The PDK used here is ASAP7 with modified .lib files: the timing, capacitance and power values were changed, while the .lef, .gds and wire RC files are unchanged. All results below are for the modified .lib, and differ from what the original PDK gives.

File: src/rtl/vc_dequeue_mux.sv
// vc_dequeue_mux: consumer side of the QoS round-robin arbiter.
// Pops the granted show-ahead VC FIFO and forwards its head word into a
// registered valid/ready output stage. Flags illegal grants and counts drops.
// Optional per-VC served counters are enabled by defining VC_STATS_EN.
module vc_dequeue_mux #(
    parameter int unsigned DATA_WIDTH = 6
) (
    input  logic                  clk,
    input  logic                  reset_L,
    input  logic [3:0]            grant,
    input  logic                  grant_valid,
    input  logic [3:0]            vc_empty,
    input  logic [DATA_WIDTH-1:0] vc_data0,
    input  logic [DATA_WIDTH-1:0] vc_data1,
    input  logic [DATA_WIDTH-1:0] vc_data2,
    input  logic [DATA_WIDTH-1:0] vc_data3,
    output logic [3:0]            vc_pop,
    output logic [3:0]            req,
    output logic [DATA_WIDTH-1:0] out_data,
    output logic                  out_valid,
    input  logic                  out_ready,
    output logic [1:0]            out_vc,
    output logic [3:0]            grant_ack,
    output logic                  err_illegal,
    output logic [7:0]            drop_cnt,
    output logic [31:0]           served_cnt
);

    typedef enum logic [0:0] {StIdle, StHold} state_e;

    state_e                state_q;
    logic [DATA_WIDTH-1:0] out_data_q;
    logic [1:0]            out_vc_q;
    logic                  out_valid_q;
    logic [3:0]            grant_ack_q;
    logic                  err_illegal_q;
    logic [7:0]            drop_cnt_q;

    logic                  one_hot;
    logic                  legal;
    logic                  slot_free;
    logic                  accept;
    logic                  drop;
    logic [1:0]            gidx;
    logic [DATA_WIDTH-1:0] sel_data;

    // Grant decode: one-hot check, binary index and head-word select.
    always_comb begin
        one_hot = (grant != 4'b0000) && ((grant & (grant - 4'd1)) == 4'b0000);
        gidx    = 2'd0;
        case (grant)
            4'b0010: gidx = 2'd1;
            4'b0100: gidx = 2'd2;
            4'b1000: gidx = 2'd3;
            default: gidx = 2'd0;
        endcase
        case (gidx)
            2'd0:    sel_data = vc_data0;
            2'd1:    sel_data = vc_data1;
            2'd2:    sel_data = vc_data2;
            default: sel_data = vc_data3;
        endcase
        legal     = grant_valid && one_hot;
        slot_free = (state_q == StIdle) || out_ready;
        accept    = legal && slot_free && !vc_empty[gidx];
        drop      = legal && slot_free && vc_empty[gidx];
    end

    // Pop and request are gated by reset so nothing leaks while it is held.
    assign vc_pop = (reset_L && accept) ? grant : 4'b0000;
    assign req    = reset_L ? ~vc_empty : 4'b0000;

    // Output stage FSM: IDLE holds nothing, HOLD presents a word downstream.
    always_ff @(posedge clk or negedge reset_L) begin
        if (!reset_L) begin
            state_q       <= StIdle;
            out_data_q    <= '0;
            out_vc_q      <= 2'd0;
            out_valid_q   <= 1'b0;
            grant_ack_q   <= 4'b0000;
            err_illegal_q <= 1'b0;
        end else begin
            grant_ack_q <= 4'b0000;
            if (grant_valid && !one_hot) begin
                err_illegal_q <= 1'b1;
            end
            if (accept) begin
                // Also covers the back-to-back replace while in HOLD.
                state_q     <= StHold;
                out_data_q  <= sel_data;
                out_vc_q    <= gidx;
                out_valid_q <= 1'b1;
                grant_ack_q <= grant;
            end else if (state_q == StHold && out_ready) begin
                state_q     <= StIdle;
                out_valid_q <= 1'b0;
            end
        end
    end

    // Saturating count of legal grants that hit an empty VC.
    always_ff @(posedge clk or negedge reset_L) begin
        if (!reset_L) begin
            drop_cnt_q <= 8'd0;
        end else if (drop && drop_cnt_q != 8'hFF) begin
            drop_cnt_q <= drop_cnt_q + 8'd1;
        end
    end

    assign out_data    = out_data_q;
    assign out_vc      = out_vc_q;
    assign out_valid   = out_valid_q;
    assign grant_ack   = grant_ack_q;
    assign err_illegal = err_illegal_q;
    assign drop_cnt    = drop_cnt_q;

`ifdef VC_STATS_EN
    logic [7:0] served_q [4];

    // Per-VC saturating count of accepted grants.
    always_ff @(posedge clk or negedge reset_L) begin
        if (!reset_L) begin
            for (int i = 0; i < 4; i++) begin
                served_q[i] <= 8'd0;
            end
        end else if (accept && served_q[gidx] != 8'hFF) begin
            served_q[gidx] <= served_q[gidx] + 8'd1;
        end
    end

    assign served_cnt = {served_q[3], served_q[2], served_q[1], served_q[0]};
`else
    assign served_cnt = 32'd0;
`endif

endmodule

File: config.mk
export PLATFORM = asap7
export DESIGN_NAME = vc_dequeue_mux
export DESIGN_NICKNAME = d
export VERILOG_FILES = /design/src/rtl/vc_dequeue_mux.sv
export SDC_FILE = /design/constraint.sdc
export NUM_CORES = 1
export LEC_CHECK = 0
export ABC_CLOCK_PERIOD_IN_PS = 480
export BC_NLDM_LIB_FILES = /design/modified/asap7sc7p5t_AO_RVT_FF_nldm_211120.lib /design/modified/asap7sc7p5t_INVBUF_RVT_FF_nldm_220122.lib /design/modified/asap7sc7p5t_OA_RVT_FF_nldm_211120.lib /design/modified/asap7sc7p5t_SIMPLE_RVT_FF_nldm_211120.lib /design/modified/asap7sc7p5t_SEQ_RVT_FF_nldm_220123.lib
export BUFFER_PORTS_ARGS = -buffer_cell BUFx2_ASAP7_75t_R
export CORE_UTILIZATION = 50
export CORNER = BC
export CTS_CLUSTER_SIZE = 24
export DETAILED_ROUTE_END_ITERATION = 7
export PLACE_DENSITY = 0.89
export SLEW_MARGIN = 10
export SYNTH_ARGS = -nofsm -noshare
export SYNTH_HDL_FRONTEND = slang
export SYNTH_SLANG_ARGS = --single-unit
File: constraint.sdc
# times in ps, capacitances in fF
create_clock -name clk -period 480 [get_ports clk]
set_clock_uncertainty 15 [all_clocks]
set_input_delay 48 -clock clk [delete_from_list [all_inputs] [get_ports clk]]
set_output_delay 48 -clock clk [all_outputs]
set_load 1 [all_outputs]
File: asap7_excerpts/config.mk
# Excerpt of asap7/config.mk
# A value set with ?= is a default, which the design's own settings replace.
export DONT_USE_CELLS          = *x1p*_ASAP7* *xp*_ASAP7*
export DONT_USE_CELLS          += SDF* ICG*
export MIN_ROUTING_LAYER       ?= M2
export MIN_CLK_ROUTING_LAYER   ?= M4
export MAX_ROUTING_LAYER       ?= M7
File: asap7_excerpts/tech.lef
# Excerpt of asap7/lef/asap7_tech_1x_201209.lef
LAYER M2
  TYPE ROUTING ;
  DIRECTION HORIZONTAL ;
  WIDTH 0.018 ;
  PITCH 0.045 0.036 ;
END M2
LAYER M3
  TYPE ROUTING ;
  DIRECTION VERTICAL ;
  PITCH 0.036 ;
  WIDTH 0.018 ;
END M3
LAYER M4
  TYPE ROUTING ;
  DIRECTION HORIZONTAL ;
  PITCH 0.048 ;
  WIDTH 0.024 ;
END M4
LAYER M5
  TYPE ROUTING ;
  DIRECTION VERTICAL ;
  PITCH 0.048 ;
  WIDTH 0.024 ;
END M5
LAYER M6
  TYPE ROUTING ;
  DIRECTION HORIZONTAL ;
  PITCH 0.064 ;
  WIDTH 0.032 ;
END M6
LAYER M7
  TYPE ROUTING ;
  DIRECTION VERTICAL ;
  PITCH 0.064 ;
  WIDTH 0.032 ;
  TYPE ROUTING ;
  DIRECTION VERTICAL ;
END M7
# Excerpt of asap7/lef/asap7sc7p5t_28_R_1x_220121a.lef
SITE asap7sc7p5t
  CLASS CORE ;
  SIZE 0.054 BY 0.270 ;
END asap7sc7p5t
File: asap7_excerpts/setRC.tcl
# Excerpt of asap7/setRC.tcl
# Resistance in kohm and capacitance in fF, per um of wire. Final timing uses extracted values instead.
set_layer_rc -layer M2 -resistance 4.62311E-02 -capacitance 1.84542E-01
set_layer_rc -layer M3 -resistance 3.63251E-02 -capacitance 1.53955E-01
set_layer_rc -layer M4 -resistance 2.03083E-02 -capacitance 1.89434E-01
set_layer_rc -layer M5 -resistance 1.93005E-02 -capacitance 1.71593E-01
set_layer_rc -layer M6 -resistance 1.18619E-02 -capacitance 1.76146E-01
set_layer_rc -layer M7 -resistance 1.25311E-02 -capacitance 1.47030E-01
set_wire_rc -signal -resistance 3.23151E-02 -capacitance 1.73323E-01
set_wire_rc -clock -resistance 5.13971E-02 -capacitance 1.44549E-01
File: asap7_excerpts/modified/cells.lib
/* modified .lib: these are not the original PDK's values */
/* An excerpt, not the whole library; the values are the modified ones that the flow read. It holds,
   for a selection of cell families, the type with the most total area after synthesis of run 1. It
   also covers part of the worst setup path after synthesis of run 1. Some of that path's arcs have
   their delay table, with only the index points near the path's slews and loads. Of an arc's
   conditions, only those that set its delay on the path are kept. Further tables are examples, with
   their first few index points only. All files have the units and conditions of the first. Other
   cells, attributes and tables are omitted. */
/* /design/modified/asap7sc7p5t_AO_RVT_FF_nldm_211120.lib (modified) */
library (asap7sc7p5t_AO_RVT_FF_nldm_211120) {
  delay_model : table_lookup;
  capacitive_load_unit (1,ff);
  leakage_power_unit : "1pW";
  time_unit : "1ps";
  voltage_unit : "1V";
  nom_voltage : 0.77;
  lu_table_template (delay_template_7x7_x1) {
    variable_1 : input_net_transition;
    variable_2 : total_output_net_capacitance;
  }
  cell (AO21x1_ASAP7_75t_R) {
    area : 0.08748;
    leakage_power () {
      value : 36.9068;
    }
    pin (Y) {
      direction : output;
      function : "(A1 * A2) + (B)";
      timing () {
        related_pin : "A1";
        timing_sense : positive_unate;
        timing_type : combinational;
        cell_rise (delay_template_7x7_x1) {
          index_1 ("5, 10");
          index_2 ("0.72, 1.44");
          values ( \
            "11.4441, 13.5553", \
            "12.259, 14.3736" \
          );
        }
      }
    }
    pin (A1) {
      direction : input;
      capacitance : 0.638608;
    }
    pin (A2) {
      direction : input;
      capacitance : 0.653198;
    }
    pin (B) {
      direction : input;
      capacitance : 0.653497;
    }
  }
}
/* /design/modified/asap7sc7p5t_INVBUF_RVT_FF_nldm_220122.lib (modified) */
library (asap7sc7p5t_INVBUF_RVT_FF_nldm_211120) {
  lu_table_template (delay_template_7x7_x1) {
    variable_1 : input_net_transition;
    variable_2 : total_output_net_capacitance;
  }
  power_lut_template (power_template_7x7_x1) {
    variable_1 : input_transition_time;
    variable_2 : total_output_net_capacitance;
  }
  cell (BUFx12f_ASAP7_75t_R) {
    area : 0.26244;
    pin (Y) {
      direction : output;
      function : "A";
      timing () {
        related_pin : "A";
        timing_sense : positive_unate;
        timing_type : combinational;
        cell_fall (delay_template_7x7_x1) {
          index_1 ("5, 10");
          index_2 ("5.76, 11.52");
          values ( \
            "18.2555, 20.8584", \
            "20.6437, 23.2485" \
          );
        }
      }
    }
    pin (A) {
      direction : input;
      capacitance : 2.49768;
    }
  }
  cell (BUFx2_ASAP7_75t_R) {
    area : 0.0729;
    leakage_power () {
      value : 64.3642;
    }
    pin (Y) {
      direction : output;
      function : "A";
      internal_power () {
        related_pin : "A";
        rise_power (power_template_7x7_x1) {
          index_1 ("5, 10");
          index_2 ("1.44, 2.88, 5.76");
          values ( \
            "0.234319, 0.245013, 0.256362", \
            "0.227306, 0.236617, 0.247421" \
          );
        }
      }
    }
    pin (A) {
      direction : input;
      capacitance : 0.55396;
    }
  }
  cell (INVx1_ASAP7_75t_R) {
    area : 0.04374;
    leakage_power () {
      value : 13.0465;
    }
    pin (Y) {
      direction : output;
      function : "!A";
      timing () {
        related_pin : "A";
        timing_sense : negative_unate;
        timing_type : combinational;
        cell_rise (delay_template_7x7_x1) {
          index_1 ("5, 10");
          index_2 ("0.72, 1.44, 2.88");
          values ( \
            "4.7877, 6.60815, 10.1729", \
            "6.15016, 8.15834, 11.707" \
          );
        }
      }
      internal_power () {
        related_pin : "A";
        rise_power (power_template_7x7_x1) {
          index_1 ("5, 10, 20");
          index_2 ("0.72, 1.44, 2.88");
          values ( \
            "0.134258, 0.138273, 0.141568", \
            "0.129267, 0.131684, 0.13413", \
            "0.131011, 0.131955, 0.132743" \
          );
        }
      }
    }
    pin (A) {
      direction : input;
      capacitance : 0.629019;
    }
  }
}
/* /design/modified/asap7sc7p5t_OA_RVT_FF_nldm_211120.lib (modified) */
library (asap7sc7p5t_OA_RVT_FF_nldm_211120) {
  lu_table_template (delay_template_7x7_x1) {
    variable_1 : input_net_transition;
    variable_2 : total_output_net_capacitance;
  }
  cell (OA21x2_ASAP7_75t_R) {
    area : 0.10206;
    leakage_power () {
      value : 87.6108;
    }
    pin (Y) {
      direction : output;
      function : "(A1 * B) + (A2 * B)";
      timing () {
        related_pin : "B";
        timing_sense : positive_unate;
        timing_type : combinational;
        when : "(A1 * A2)";
        cell_fall (delay_template_7x7_x1) {
          index_1 ("20, 40, 80");
          index_2 ("1.44, 2.88");
          values ( \
            "23.7259, 26.6176", \
            "30.0218, 33.0391", \
            "38.7828, 42.0382" \
          );
        }
      }
    }
    pin (A1) {
      direction : input;
      capacitance : 0.630724;
    }
    pin (A2) {
      direction : input;
      capacitance : 0.66146;
    }
    pin (B) {
      direction : input;
      capacitance : 0.649047;
    }
  }
}
/* /design/modified/asap7sc7p5t_SIMPLE_RVT_FF_nldm_211120.lib (modified) */
library (asap7sc7p5t_SIMPLE_RVT_FF_nldm_250407) {
  lu_table_template (delay_template_7x7) {
    variable_1 : input_net_transition;
    variable_2 : total_output_net_capacitance;
  }
  cell (AND3x1_ASAP7_75t_R) {
    area : 0.08748;
    cell_leakage_power : 35.4653;
    leakage_power () {
      value : 35.4653;
    }
    pin (Y) {
      direction : output;
      function : "(A * B * C)";
      timing () {
        related_pin : "C";
        timing_sense : positive_unate;
        timing_type : combinational;
        cell_fall (delay_template_7x7) {
          index_1 ("10, 20");
          index_2 ("0.72, 1.44, 2.88");
          values ( \
            "13.6268, 15.6558, 19.3354", \
            "16.6136, 18.6762, 22.3885" \
          );
        }
      }
    }
    pin (A) {
      direction : input;
      capacitance : 0.718654;
    }
    pin (B) {
      direction : input;
      capacitance : 0.673692;
    }
    pin (C) {
      direction : input;
      capacitance : 0.709959;
    }
  }
  cell (NAND3x1_ASAP7_75t_R) {
    area : 0.16038;
    cell_leakage_power : 77.5057;
    leakage_power () {
      value : 77.5057;
    }
    pin (Y) {
      direction : output;
      function : "(!A) + (!B) + (!C)";
      timing () {
        related_pin : "A";
        timing_sense : negative_unate;
        timing_type : combinational;
        cell_fall (delay_template_7x7) {
          index_1 ("20, 40");
          index_2 ("0.72, 1.44, 2.88, 5.76");
          values ( \
            "12.5467, 16.2291, 22.2178, 31.9318", \
            "14.786, 19.6616, 27.5788, 40.0219" \
          );
        }
      }
    }
    pin (A) {
      direction : input;
      capacitance : 1.07972;
    }
    pin (B) {
      direction : input;
      capacitance : 1.05029;
    }
    pin (C) {
      direction : input;
      capacitance : 1.01339;
    }
  }
  cell (NOR2x1_ASAP7_75t_R) {
    area : 0.08748;
    cell_leakage_power : 31.6523;
    leakage_power () {
      value : 31.6523;
    }
    pin (Y) {
      direction : output;
      function : "(!A * !B)";
      timing () {
        related_pin : "A";
        timing_sense : negative_unate;
        timing_type : combinational;
        cell_rise (delay_template_7x7) {
          index_1 ("5, 10");
          index_2 ("0.72, 1.44, 2.88");
          values ( \
            "8.44325, 10.794, 15.3917", \
            "9.95984, 12.3856, 17.0063" \
          );
        }
      }
    }
    pin (A) {
      direction : input;
      capacitance : 1.14391;
    }
    pin (B) {
      direction : input;
      capacitance : 1.1594;
    }
  }
  cell (OR2x2_ASAP7_75t_R) {
    area : 0.08748;
    cell_leakage_power : 64.0794;
    leakage_power () {
      value : 64.0794;
    }
    pin (Y) {
      direction : output;
      function : "(A) + (B)";
    }
    pin (A) {
      direction : input;
      capacitance : 0.556895;
    }
    pin (B) {
      direction : input;
      capacitance : 0.554881;
    }
  }
  cell (OR3x2_ASAP7_75t_R) {
    area : 0.10206;
    pin (Y) {
      direction : output;
      function : "(A) + (B) + (C)";
      timing () {
        related_pin : "A";
        timing_sense : positive_unate;
        timing_type : combinational;
        cell_fall (delay_template_7x7) {
          index_1 ("5, 10, 20");
          index_2 ("2.88, 5.76");
          values ( \
            "33.098, 39.1968", \
            "34.6593, 40.7601", \
            "38.3286, 44.4196" \
          );
        }
      }
    }
    pin (A) {
      direction : input;
      capacitance : 0.634934;
    }
    pin (B) {
      direction : input;
      capacitance : 0.59474;
    }
    pin (C) {
      direction : input;
      capacitance : 0.624106;
    }
  }
  cell (TIEHIx1_ASAP7_75t_R) {
    area : 0.04374;
    cell_leakage_power : 0.639986;
    leakage_power () {
      value : 0.639986;
    }
    pin (H) {
      direction : output;
      function : "1";
    }
  }
  cell (XNOR2x1_ASAP7_75t_R) {
    area : 0.17496;
    cell_leakage_power : 63.4104;
    leakage_power () {
      value : 63.4104;
    }
    pin (Y) {
      direction : output;
      function : "(A * B) + (!A * !B)";
      timing () {
        related_pin : "A";
        timing_sense : non_unate;
        timing_type : combinational;
        cell_rise (delay_template_7x7) {
          index_1 ("5, 10, 20");
          index_2 ("0.72, 1.44");
          values ( \
            "7.04273, 8.92457", \
            "8.53247, 10.3788", \
            "10.8847, 13.1737" \
          );
        }
      }
    }
    pin (A) {
      direction : input;
      capacitance : 1.71484;
    }
    pin (B) {
      direction : input;
      capacitance : 1.73322;
    }
  }
}
/* /design/modified/asap7sc7p5t_SEQ_RVT_FF_nldm_220123.lib (modified) */
library (asap7sc7p5t_SEQ_RVT_FF_nldm_220123) {
  lu_table_template (delay_template_7x7) {
    variable_1 : input_net_transition;
    variable_2 : total_output_net_capacitance;
  }
  power_lut_template (passive_power_template_7x1) {
    variable_1 : input_transition_time;
  }
  cell (DFFASRHQNx1_ASAP7_75t_R) {
    area : 0.37908;
    leakage_power () {
      value : 95.3355;
    }
    pin (QN) {
      direction : output;
      function : "IQN";
      timing () {
        related_pin : "CLK";
        timing_sense : non_unate;
        timing_type : rising_edge;
        cell_rise (delay_template_7x7) {
          index_1 ("5, 10, 20");
          index_2 ("0.72, 1.44, 2.88");
          values ( \
            "42.116, 46.1424, 52.7882", \
            "43.8433, 47.8811, 54.5301", \
            "46.9302, 50.9685, 57.6169" \
          );
        }
      }
    }
    pin (CLK) {
      direction : input;
      capacitance : 0.548436;
      internal_power () {
        when : "(!D * !RESETN * !SETN * !QN)";
        rise_power (passive_power_template_7x1) {
          index_1 ("5, 10");
          values ( \
            "0.24753, 0.243948" \
          );
        }
      }
    }
    pin (D) {
      direction : input;
      capacitance : 0.679538;
    }
    pin (RESETN) {
      direction : input;
      capacitance : 0.875171;
    }
    pin (SETN) {
      direction : input;
      capacitance : 1.26926;
    }
    ff (IQN,IQNN) {
      clear : "!SETN";
      clocked_on : "CLK";
      next_state : "!D";
      preset : "!RESETN";
    }
  }
}
# results with the modified .lib
# == Yosys cells after proc, flatten, opt, wreduce, memory -nomap -nowiden ==
# Cells that the tools add are included.
# word_totals
reg_bits,22
inputBits,36
output_inout_bits,62
wordCells,43
# classes
add_sub_neg,2
n_lt_le_gt_ge,1
n_eq_ne,6
mux,9
bitwise,3
reduce_logical,16
# ops
operator,count
one-hot mux 6 bit (3 select lines),1
two-way mux 4 bit,3
logical AND 1 bit,9
adder 8 x 1 -> 8 bit (second input constant),1
inequality test 8 bit (second input constant),1
one-hot mux 2 bit (3 select lines),1
bitwise AND 4 bit,1
equality test 4 x 2 -> 1 bit (second input constant),1
equality test 4 x 3 -> 1 bit (second input constant),1
equality test 4 bit (second input constant),1
zero test 4 bit,1
inverter 4 bit,1
nonzero test 4 bit,1
subtractor 4 x 1 -> 4 bit (second input constant),1
< comparator 2 x 3 -> 1 bit (second input constant),1
two-way mux 1 bit,3
binary-select mux 1 bit (select 2 bit),1
equality test 2 x 1 -> 1 bit (second input constant),1
equality test 2 bit (second input constant),1
zero test 1 bit,2
zero test 2 bit,1
nonzero test 2 bit,1
logical OR 1 bit,1
inverter 1 bit,1

# == Longest topological paths before layout ==
# Gate-level depths: netlist of run 1.
# depth
ltp_word,9
ltp_mapped,8
ltp_nobuf,6

# == Worst setup path after synthesis of run 1 ==
# No wires, ideal clock.
# synth_timing
path_type,input to output
start,input port grant[3]
end,output port vc_pop[0]
arrival_ps,237.2
t_required_ps,417.0
path_slack_ps,179.8
stages,8
path_buffers,2
path_cell_list,BUFx3 OA21x2 OR3x2 NAND2x2 NAND3x1 AND2x4 BUFx12f AND3x1
# synth_between
elab_chain_cells,9
word_cells_on_any_way,17
cone_classes,add/sub: 1; eq/ne: 3; mux: 4; bitwise: 1; reduce/logical: 8
# synth_lines
item,line,text
"start, declared",10,"input logic [3:0] grant,"
subtractor 4 x 1 -> 4 bit,49,one_hot = (grant != 4'b0000) && ((grant & (grant - 4'd1)) == 4'b0000);
bitwise AND 4 bit,49,
zero test 4 bit,49,
logical AND 1 bit,49,
logical AND 1 bit,63,legal = grant_valid && one_hot;
logical AND 1 bit,65,accept = legal && slot_free && !vc_empty[gidx];
logical AND 1 bit *,65,
logical AND 1 bit *,70,assign vc_pop = (reset_L && accept) ? grant : 4'b0000;
two-way mux 4 bit *,70,
"end, declared",17,"output logic [3:0] vc_pop,"
# Mark *: on every way between the ends. The rest lies on a longest branch, timed or not. The select of a mux whose other input is x is not followed.

# == Final worst setup path of run 1 ==
# layout_timing
start,input port grant[0]
end,output port vc_pop[0]
# layout_between
elab_chain_cells,9
word_cells_on_any_way,17
cone_classes,add/sub: 1; eq/ne: 3; mux: 4; bitwise: 1; reduce/logical: 8
# layout_lines
item,line
subtractor 4 x 1 -> 4 bit,49
bitwise AND 4 bit,49
zero test 4 bit,49
logical AND 1 bit,49
logical AND 1 bit,63
logical AND 1 bit (2 in series),65
logical AND 1 bit,70
two-way mux 4 bit *,70
# Marks and branches as above.

# == The excerpt's cells in the synthesized netlist of run 1 ==
# synth_cell_usage
cell_type,count,total_area_um2
DFFASRHQNx1,22,8.340
BUFx2,33,2.406
INVx1,30,1.312
OA21x2,12,1.225
AND3x1,12,1.050
AO21x1,11,0.962
OR2x2,8,0.700
NOR2x1,7,0.612
XNOR2x1,3,0.525
NAND3x1,2,0.321
BUFx12f,1,0.262
OR3x2,1,0.102
TIEHIx1,1,0.044
other types (23),50,6.182
all cells,193,24.042

# == Cell delays on the worst setup path before layout of run 1 ==
# No wires, ideal clock.
# synth_launch
path_type,input to output
input_arrival_ps,48.0
# synth_path_arcs
cell_type,pins,edge_in_out,input_slew_ps,output_load_fF,cell_delay_ps,t_out_ps
BUFx3,A to Y,fall to fall,0.0,6.96,23.7,71.7
OA21x2,B to Y,fall to fall,21.8,0.63,22.7,94.4
OR3x2,A to Y,fall to fall,8.6,4.94,38.6,132.9
NAND2x2,B to Y,fall to rise,24.5,3.06,22.8,155.8
NAND3x1,A to Y,rise to fall,26.1,2.51,22.2,177.9
AND2x4,A to Y,fall to fall,32.0,3.82,24.0,201.9
BUFx12f,A to Y,fall to fall,9.3,6.76,20.8,222.7
AND3x1,C to Y,fall to fall,10.4,1.00,14.5,237.2
# synth_capture
arrival_ps,237.2
t_required_ps,417.0
path_slack_ps,179.8

# results with the modified .lib
==> results.toml, run 1 <==
[outcome]
outcome = "complete, no violations"

[final_layout]
final_cell_count_no_fill = 327
fillCellCount = 287
area_growth_pct = 23.1
nNetsFinal = 315
layout_commonest_cell = "BUFx2"
antenna_cells = 0
drive_gt1_share_pct = 42.2
layout_common_cells = "BUFx2 (72), TIELOx1 (32), INVx1 (30)"

[clock_network]
cts_root_buf = "BUFx2"
cts_buffer_depth = 2
clock_latency_ps = 53
cts_buffers = 3
h-tree-depth = 1
hold_buffers = 2
clock_sinks = 22
clkTransAtPathRegs_ps = 38
cts_resized = 0
cts_tree = "done"
postCtsSetupRepairBufs = 0

[detailed_routing]
m3_length_um = 216
routedWlPerCell_um = 1.46
top_layer_used = "M5"
wl_m4_um = 74
dr.pass1.iters = 2
drt_iter0_drc = 16
vias = 1822
drc = 0
viasPerCell = 5.57
wl_m2_um = 139
routed_wirelength_um = 476
ant_nets = 0

[die]
die_h_um = 8.93
core_area_um2 = 46.3
rows = 25
dieArea_um2 = 79.8
start_util_pct = 51.9
fp.dieW_um = 8.93
ioPinCount = 98

[timing]
period_share_pct = 70.6
rsz0062_at_grt = "false"
hold_ws_ps = 7.69
fin_crit_ps = 339
tns_ps = 0
finalMaxSlewViolations = 0
fmax_mhz = 2950
finalHoldViolations = 0
tightest_slew_ps = 142
final-setup-viol-count = 0
slew_headroom_pct = 55.6

[synth]
ys.flop_type = "DFFASRHQNx1"
synth_top_area_cell = "DFFASRHQNx1"
ys_ff_latch = 22
async_reset_ff_share_pct = 100
yosysUniqueCellTypes = 36
syn-cell-area_um2 = 24.0
yosysWarnings = 1
synth_top_area_share_pct = 34.7
ys_seq_area_share_pct = 34.7
syn_inst = 193
ys_top_cells_by_area = "DFFASRHQNx1 (35%), BUFx2 (10%), INVx1 (5.5%), OA21x2 (5.1%), AND3x1 (4.4%)"
post_synth.cell_area_avg_um2 = 0.125

[global_route]
grt_pass1_wl_um = 760
globalRoute.totalOverflow = 0
grt_use_total_pct = 7.45
grt_max_degree = 31
grt_pass1_vias = 1725

[power_and_ir_drop]
ir_worst_vdd_v = 0.00159
pwr_density_cell_mw_per_mm2 = 7380
leakage_nw = 8.83

[setup_path]
endpoint_kind = "output port"
critPathKind = "in2out"
required_ps = 417
worstPathMaxFanout = 12
start_kind = "primary input"
critPathArrivalTime_ps = 276

[placed_design]
gp_congestion = 0.537
port-buffer-count = 65
dp_cells = 320
hpwl_um = 413

[job]
max_cap_violations = 0

[min_path]
holdCritPathClass = "in2reg"
## routing by layer
layer	vias to the layer above	track usage, %
M3	154	14.3
M5	0	4.29
M1	702	-
M6	0	0
M4	61	4.67
M2	905	13.6
M7	-	0
## power by group
| part | total [mW] | internal [mW] | switching (mW) |
|---|---|---|---|
| logic | 0.109 | 0.0561 | 0.0532 |
| clock network | 0.0292 | 0.00885 | 0.0203 |
| registers | 0.0800 | 0.0656 | 0.0144 |
## final cells by class
class                   count  area [µm²]  area share [%]
clock buffers               3       0.219           0.739
inverters                  31        1.37            4.63
multi-input cells          98        10.8            36.6
flip-flops and latches     22        8.34            28.2
well taps                  50        1.46            4.93
tie cells                  54        2.36            7.98
repair buffers             69        5.03            17.0
## sequential cells by signal (all words and copies together), names as in the netlist
name         flops
err_illegal      1
out_valid        1
out_data         6
out_vc           2
drop_cnt         8
grant_ack        4
## through the flow
step                setup WS [ps]  utilization (%)  total power, mW  instance area, µm²
finish                        141             63.9            0.219                29.6
global route                  133             63.9            0.229                29.6
CTS                           144             63.6            0.220                29.5
detailed placement            144             62.8            0.191                29.1
global placement              148             62.8            0.189                29.1
floorplan                     180                -            0.160                26.3
## kinds of logic after synthesis
logic type / after synthesis / synth area share [%]
buffers and inverters: 71 / 20.0
AND/OR/NAND/NOR: 58 / 24.7
AO/OA/AOI/OAI: 36 / 17.5
flip-flops: 22 / 34.7
XOR/XNOR: 4 / 2.85
other: 2 / 0.364
## path summary, 6_finish.rpt
path	slack, ps	depth (start not counted)	endpoint	start
max in group asynchronous	399	2	out_data[4]$_DFFE_PN0P_	reset_L
min in group asynchronous	19	2	drop_cnt[2]$_DFFE_PN0P_	reset_L
worst max register to register	216	4	drop_cnt[5]$_DFFE_PN0P_	drop_cnt[1]$_DFFE_PN0P_
worst max-delay path	141	9	vc_pop[0]	grant[0]
worst min-delay path	8	3	out_valid$_DFFE_PN0P_	out_ready
worst min register to register	32	1	drop_cnt[5]$_DFFE_PN0P_	drop_cnt[5]$_DFFE_PN0P_
## worst max-delay path, cell delays in order
cell	delay, ps
BUFx2	16
BUFx2	33
NOR2x1	18
AND3x2	35
NAND2x2	19
NAND3x1	38
AND2x4	26
AND3x1	20
BUFx2	22
## cell usage after synthesis, types with 2 or more instances
library cell  number
AND3x4             2
OA21x2            12
NOR2x2             2
BUFx6f             4
DFFASRHQNx1       22
AND2x2             7
OR3x1              8
XNOR2x1            3
AO222x2            4
NAND3x1            2
OAI21x1            2
BUFx3              2
AO21x1            11
AOI21x1            4
AND3x1            12
BUFx2             33
INVx1             30
NOR2x1             7
NAND2x2            2
OR2x2              8
(Power assumes the default switching activity.)
==> inputs of run 2 (changes only) <==
ABC_CLOCK_PERIOD_IN_PS = 290   (was 480)
CORE_UTILIZATION = 43   (was 50)
PLACE_DENSITY = 0.82   (was 0.89)
clock period = 290 ps   (was 480 ps; I/O delays follow)
# results with the modified .lib
==> run 2 against run 1 <==
Core utilization is 6.7 points lower. Via count up 4.3%. Register-to-register slack lost 180 ps. First-iteration DRC count is 25% lower. Sequential share of layout area fell by 1.2 points. Highest routed layer unchanged. Global-route usage shrank 0.51 points. Non-clock buffer count grew 12. Critical endpoint is now vc_pop[3]. Die area up 13%. Clock power rose by 110%. Clock-buffer cell count increased by 1. Largest power group unchanged. Combinational power grew 76%.
==> results.toml, run 2 (same netlist as run 1, synthesis figures left out) <==
[clock_network]
cts_buffer_depth = 2
cts_root_buf = "BUFx2"
cts_buffers = 3
clock_latency_ps = 54
h-tree-depth = 1
clock_sinks = 22
clkTransAtPathRegs_ps = 43
postCtsSetupRepairBufs = 0
cts_tree = "done"

[global_route]
grt_pass1_wl_um = 798
globalRoute.totalOverflow = 0
grt_use_total_pct = 6.94
grt_pass1_vias = 1859
grt_max_degree = 13

[min_path]
holdCritStartpoint = "vc_data0[4]"
holdCritPathClass = "in2reg"
min_delay_path_depth = 4
min_to = "out_data[4]$_DFFE_PN0P_"

[die]
fp.dieW_um = 9.48
ioPinCount = 98
rows = 27
start_util_pct = 44.6
core_area_um2 = 53.9
dieArea_um2 = 89.8
die_h_um = 9.48

[final_layout]
largest_reg_flops = 8
final_util_pct = 57.3
nNetsFinal = 327
layout_commonest_cell = "BUFx2"
layout_common_cells = "BUFx2 (76), TIELOx1 (32), INVx1 (30)"
drive_gt1_share_pct = 44.8
fillCellCount = 318
area_growth_pct = 28.4
antenna_cells = 0

[power_and_ir_drop]
pwr_density_cell_mw_per_mm2 = 12400
ir_worst_vdd_v = 0.00251
leakage_nw = 9.61

[detailed_routing]
drt_iter0_drc = 12
drc = 0
routedWlPerCell_um = 1.51
ant_nets = 0
viasPerCell = 5.52
dr.pass1.iters = 2
routed_wirelength_um = 518
vias = 1900

[setup_path]
r2r-start = "drop_cnt[2]$_DFFE_PN0P_"
critPathArrivalTime_ps = 235
start_kind = "primary input"
critPathKind = "in2out"
endpoint_kind = "output port"
required_ps = 246
worstPathMaxFanout = 12
rrSetupSlack_ps = 32
r2r-end = "drop_cnt[4]$_DFFE_PN0P_"
r2r_cells = 4

[timing]
final-setup-viol-count = 0
finalHoldViolations = 0
fin_crit_ps = 279
fmax_mhz = 3580
period_share_pct = 96.4
tightest_slew_ps = 67.4
slew_headroom_pct = 78.9
finalMaxSlewViolations = 0
tns_ps = 0
rsz0062_at_grt = "false"

[job]
max_cap_violations = 0

[outcome]
outcome = "complete, no violations"

[placed_design]
port-buffer-count = 65
hpwl_um = 432
gp_congestion = 0.517
## run 2: changes by cell type in the layout (fill, tap and decap cells not counted), sizes merged
cell	change
BUF	+13
## run 2: through the flow
stage | power, mW | area (µm²) | setup slack, ps | hold slack, ps | instances
4_1_cts | 0.384 | 30.9 | 12.0 | 3.26 | 344
5_1_grt | 0.397 | 30.9 | 3.82 | 3.18 | 344
6_report | 0.381 | 30.9 | 10.5 | 4.22 | 344
3_5_place_dp | 0.322 | 30.0 | 11.9 | 31.2 | 332
2_1_floorplan | 0.265 | 26.3 | 27.8 | -5.27 | 245
3_3_place_gp | 0.320 | 30.0 | 14.9 | 30.5 | 332
## run 2: final cells by class
| cell class | count | area (µm²) | share of cell area, % |
|---|---|---|---|
| inverters | 31 | 1.37 | 4.44 |
| flip-flops and latches | 22 | 8.34 | 27.0 |
| well taps | 54 | 1.57 | 5.10 |
| multi-input cells | 98 | 10.8 | 35.0 |
| tie cells | 54 | 2.36 | 7.65 |
| repair buffers | 81 | 6.08 | 19.7 |
| clock buffers | 4 | 0.335 | 1.09 |
## run 2: repair_timing
action                                 in CTS  in global routing
gates resized for setup                     0                  0
endpoints found under the hold margin      16                  0
hold buffers                                8                  0
## run 2: worst max-delay path by stage
stage,start,to,slack [ps]
floorplan,grant[3],vc_pop[0],28
global placement,grant[2],vc_pop[0],15
detailed placement,grant[2],vc_pop[0],12
CTS,grant[2],vc_pop[3],12
global route,grant[2],vc_pop[1],4
finish,grant[2],vc_pop[3],11
## run 2: where the power goes
group          switching (mW)  total, mW  leakage (nW)  internal (mW)
clock network          0.0370     0.0603         0.161         0.0233
logic                  0.0927      0.192          8.18         0.0995
registers              0.0204      0.129          1.27          0.109
## run 2: worst max-delay path, cell delays in order
cell and delay, ps:
BUFx2 30, OA21x2 30, OR3x2 33, NAND2x2 20, NAND3x1 23, AND2x4 28
AND3x1 16, BUFx2 20
## run 2: layer usage
metal  up-vias  wire length, µm  track usage [%]
M7           -                0                0
M6           0                0                0
M5           0               42             3.14
M4          55               69             3.61
M3         152              244             14.3
M2         964              162             12.9
M1         729                -                -
==> inputs of run 3 (changes only) <==
ABC_AREA = 1   (was default)
CORE_UTILIZATION = 44   (was 43)
CTS_BUF_LIST = BUFx8_ASAP7_75t_R   (was default)
PLACE_DENSITY = 0.83   (was 0.82)
# results with the modified .lib
==> run 3 against run 2 <==
Final cell count increased by 8.7%. Non-clock buffer count rose by 14. Power up 24%. Synthesized cell count rose by 6.2%. Die area increased by 0.82%. First-iteration DRC count grew to 2.7 times the previous value. Combinational power up 32%. Global-route usage barely moved. Wire length decreased by 3.1%. Sequential power increased by 5%.
==> results.toml, run 3 <==
[setup_path]
r2r-start = "drop_cnt[0]$_DFFE_PN0P_"
required_ps = 246
start_kind = "primary input"
crit_top_cell = "BUFx2"
cp_slowest_cell = "BUFx2"
critPathKind = "in2out"
worstPathCellList = "BUFx2 > BUFx2 > NOR2x2 > INVx3 > NOR2x2 > INVx1 > AOI21x1 > AOI22x1 > AND3x1 > AND2x2 > BUFx2"
r2r-end = "drop_cnt[3]$_DFFE_PN0P_"
rrSetupSlack_ps = 40
critPathMaxStageDelay_ps = 30
worstPathMaxFanout = 7
r2r_cells = 7
endpoint_kind = "output port"
critPathArrivalTime_ps = 236

[synth]
ys_ff_latch = 22
async_reset_ff_share_pct = 100
synth_top_area_share_pct = 33.5
syn-cell-area_um2 = 24.9
yosysUniqueCellTypes = 25
yosysMostFrequentCell = "INVx1"
ys_top_cells_by_count = "INVx1 (41), BUFx2 (33), AOI21x1 (32)"
ys_top_cells_by_area = "DFFASRHQNx1 (34%), AOI21x1 (15%), BUFx2 (9.7%), INVx1 (7.2%), AND3x1 (3.5%)"
synth_top_area_cell = "DFFASRHQNx1"
post_synth.cell_area_avg_um2 = 0.121
ys_seq_area_share_pct = 33.5
yosysWarnings = 1
syn_inst = 205
ys.flop_type = "DFFASRHQNx1"

[final_layout]
final_area_um2 = 33.5
largest_reg_flops = 8
drive_gt1_share_pct = 39.7
layout_commonest_cell = "BUFx2"
antenna_cells = 0
layout_common_cells = "BUFx2 (92), INVx1 (41), AOI21x1 (32), TIELOx1 (32)"
nNetsFinal = 358
area_growth_pct = 34.8

[timing]
finalMaxSlewViolations = 0
worst_slack_ps = 10.4
period_share_pct = 96.4
fmax_mhz = 3580
slew_headroom_pct = 81.3
final-setup-viol-count = 0
tightest_slew_ps = 59.8
rsz0062_at_grt = "false"
fin_crit_ps = 280
tns_ps = 0
finalHoldViolations = 0
hold_ws_ps = 1.55

[clock_network]
cts_resized = 0
clock_sinks = 22
h-tree-depth = 1
hold_buffers = 27
cts_root_buf = "BUFx8"
clkTransAtPathRegs_ps = 18
cts_buffers = 3
clock_latency_ps = 52
cts_tree = "done"
postCtsSetupRepairBufs = 0
cts_buffer_depth = 2

[detailed_routing]
drt_iter0_drc = 32
routed_wirelength_um = 502
viasPerCell = 5.27
routedWlPerCell_um = 1.34
vias = 1971
dr.pass1.iters = 2
drc = 0
ant_nets = 0

[placed_design]
hpwl_um = 437
place_area_um2 = 31.0
gp_congestion = 0.535
post-place-ws_ps = 23.1
port-buffer-count = 65

[power_and_ir_drop]
leakage_nw = 9.40
pwr_density_cell_mw_per_mm2 = 14200
power_mw = 0.475
ir_worst_vdd_v = 0.00425

[min_path]
holdCritPathClass = "in2reg"
min_delay_path_depth = 5
holdCritStartpoint = "out_ready"
min_to = "out_valid$_DFFE_PN0P_"

[die]
die_h_um = 9.52
dieArea_um2 = 90.6
core_area_um2 = 54.3
start_util_pct = 45.8
rows = 27
fp.dieW_um = 9.52
ioPinCount = 98

[global_route]
grt_pass1_wl_um = 820
grt_use_total_pct = 6.98
grt_pass1_vias = 1937
globalRoute.totalOverflow = 0
grt_max_degree = 13

[outcome]
outcome = "complete, no violations"

[job]
max_cap_violations = 0
run 3: worst max-delay path: cells and delay by family:
kind	cells	cell delay, ps
buffers and inverters	5	87
and+or+nand+nor	4	81
AOI/OAI and AO/OA	2	35
run 3: per-stage QoR:
step | cells | util [%]
floorplan | 257 | -
global placement | 344 | 57.1
detailed placement | 344 | 57.1
CTS | 374 | 61.7
global route | 374 | 61.7
finish | 374 | 61.7
run 3: power by group:
part	switching, mW	internal [mW]
combinational	0.133	0.121
sequential	0.0254	0.111
clock	0.0356	0.0488
total	0.194	0.281
run 3: cell type report:
type | count | area (µm²)
tap | 54 | 1.57
timing repair buffer | 95 | 6.97
fill | 312 | 20.8
clock buffer | 3 | 0.525
tie | 54 | 2.36
multi-input combinational | 99 | 11.6
sequential | 22 | 8.34
inverter | 47 | 2.17
run 3: routing by layer:
layer | GRT usage (%) | vias to the layer above | routed length [µm]
M7 | 0 | - | 0
M6 | 0 | 0 | 0
M5 | 3.31 | 0 | 40
M4 | 4.73 | 48 | 75
M3 | 13.0 | 147 | 221
M2 | 13.5 | 989 | 164
M1 | - | 787 | -
run 3: worst max path at each step:
stage	startpoint	to	slack, ps
global placement	grant[0]	drop_cnt[3]$_DFFE_PN0P_	28
floorplan	drop_cnt[0]$_DFFE_PN0P_	drop_cnt[1]$_DFFE_PN0P_	58
finish	grant[1]	vc_pop[3]	10
detailed placement	grant[0]	drop_cnt[5]$_DFFE_PN0P_	23
global route	grant[2]	vc_pop[3]	1
CTS	grant[0]	vc_pop[3]	10
run 3: cell families after synthesis:
group | Yosys count | synth area share [%]
xor gates and xnor gates | 6 | 3.93
DFF | 22 | 33.5
other | 2 | 0.352
AOI/OAI and AO/OA | 49 | 24.4
buffers and inverters | 82 | 19.6
and+or+nand+nor | 44 | 18.2
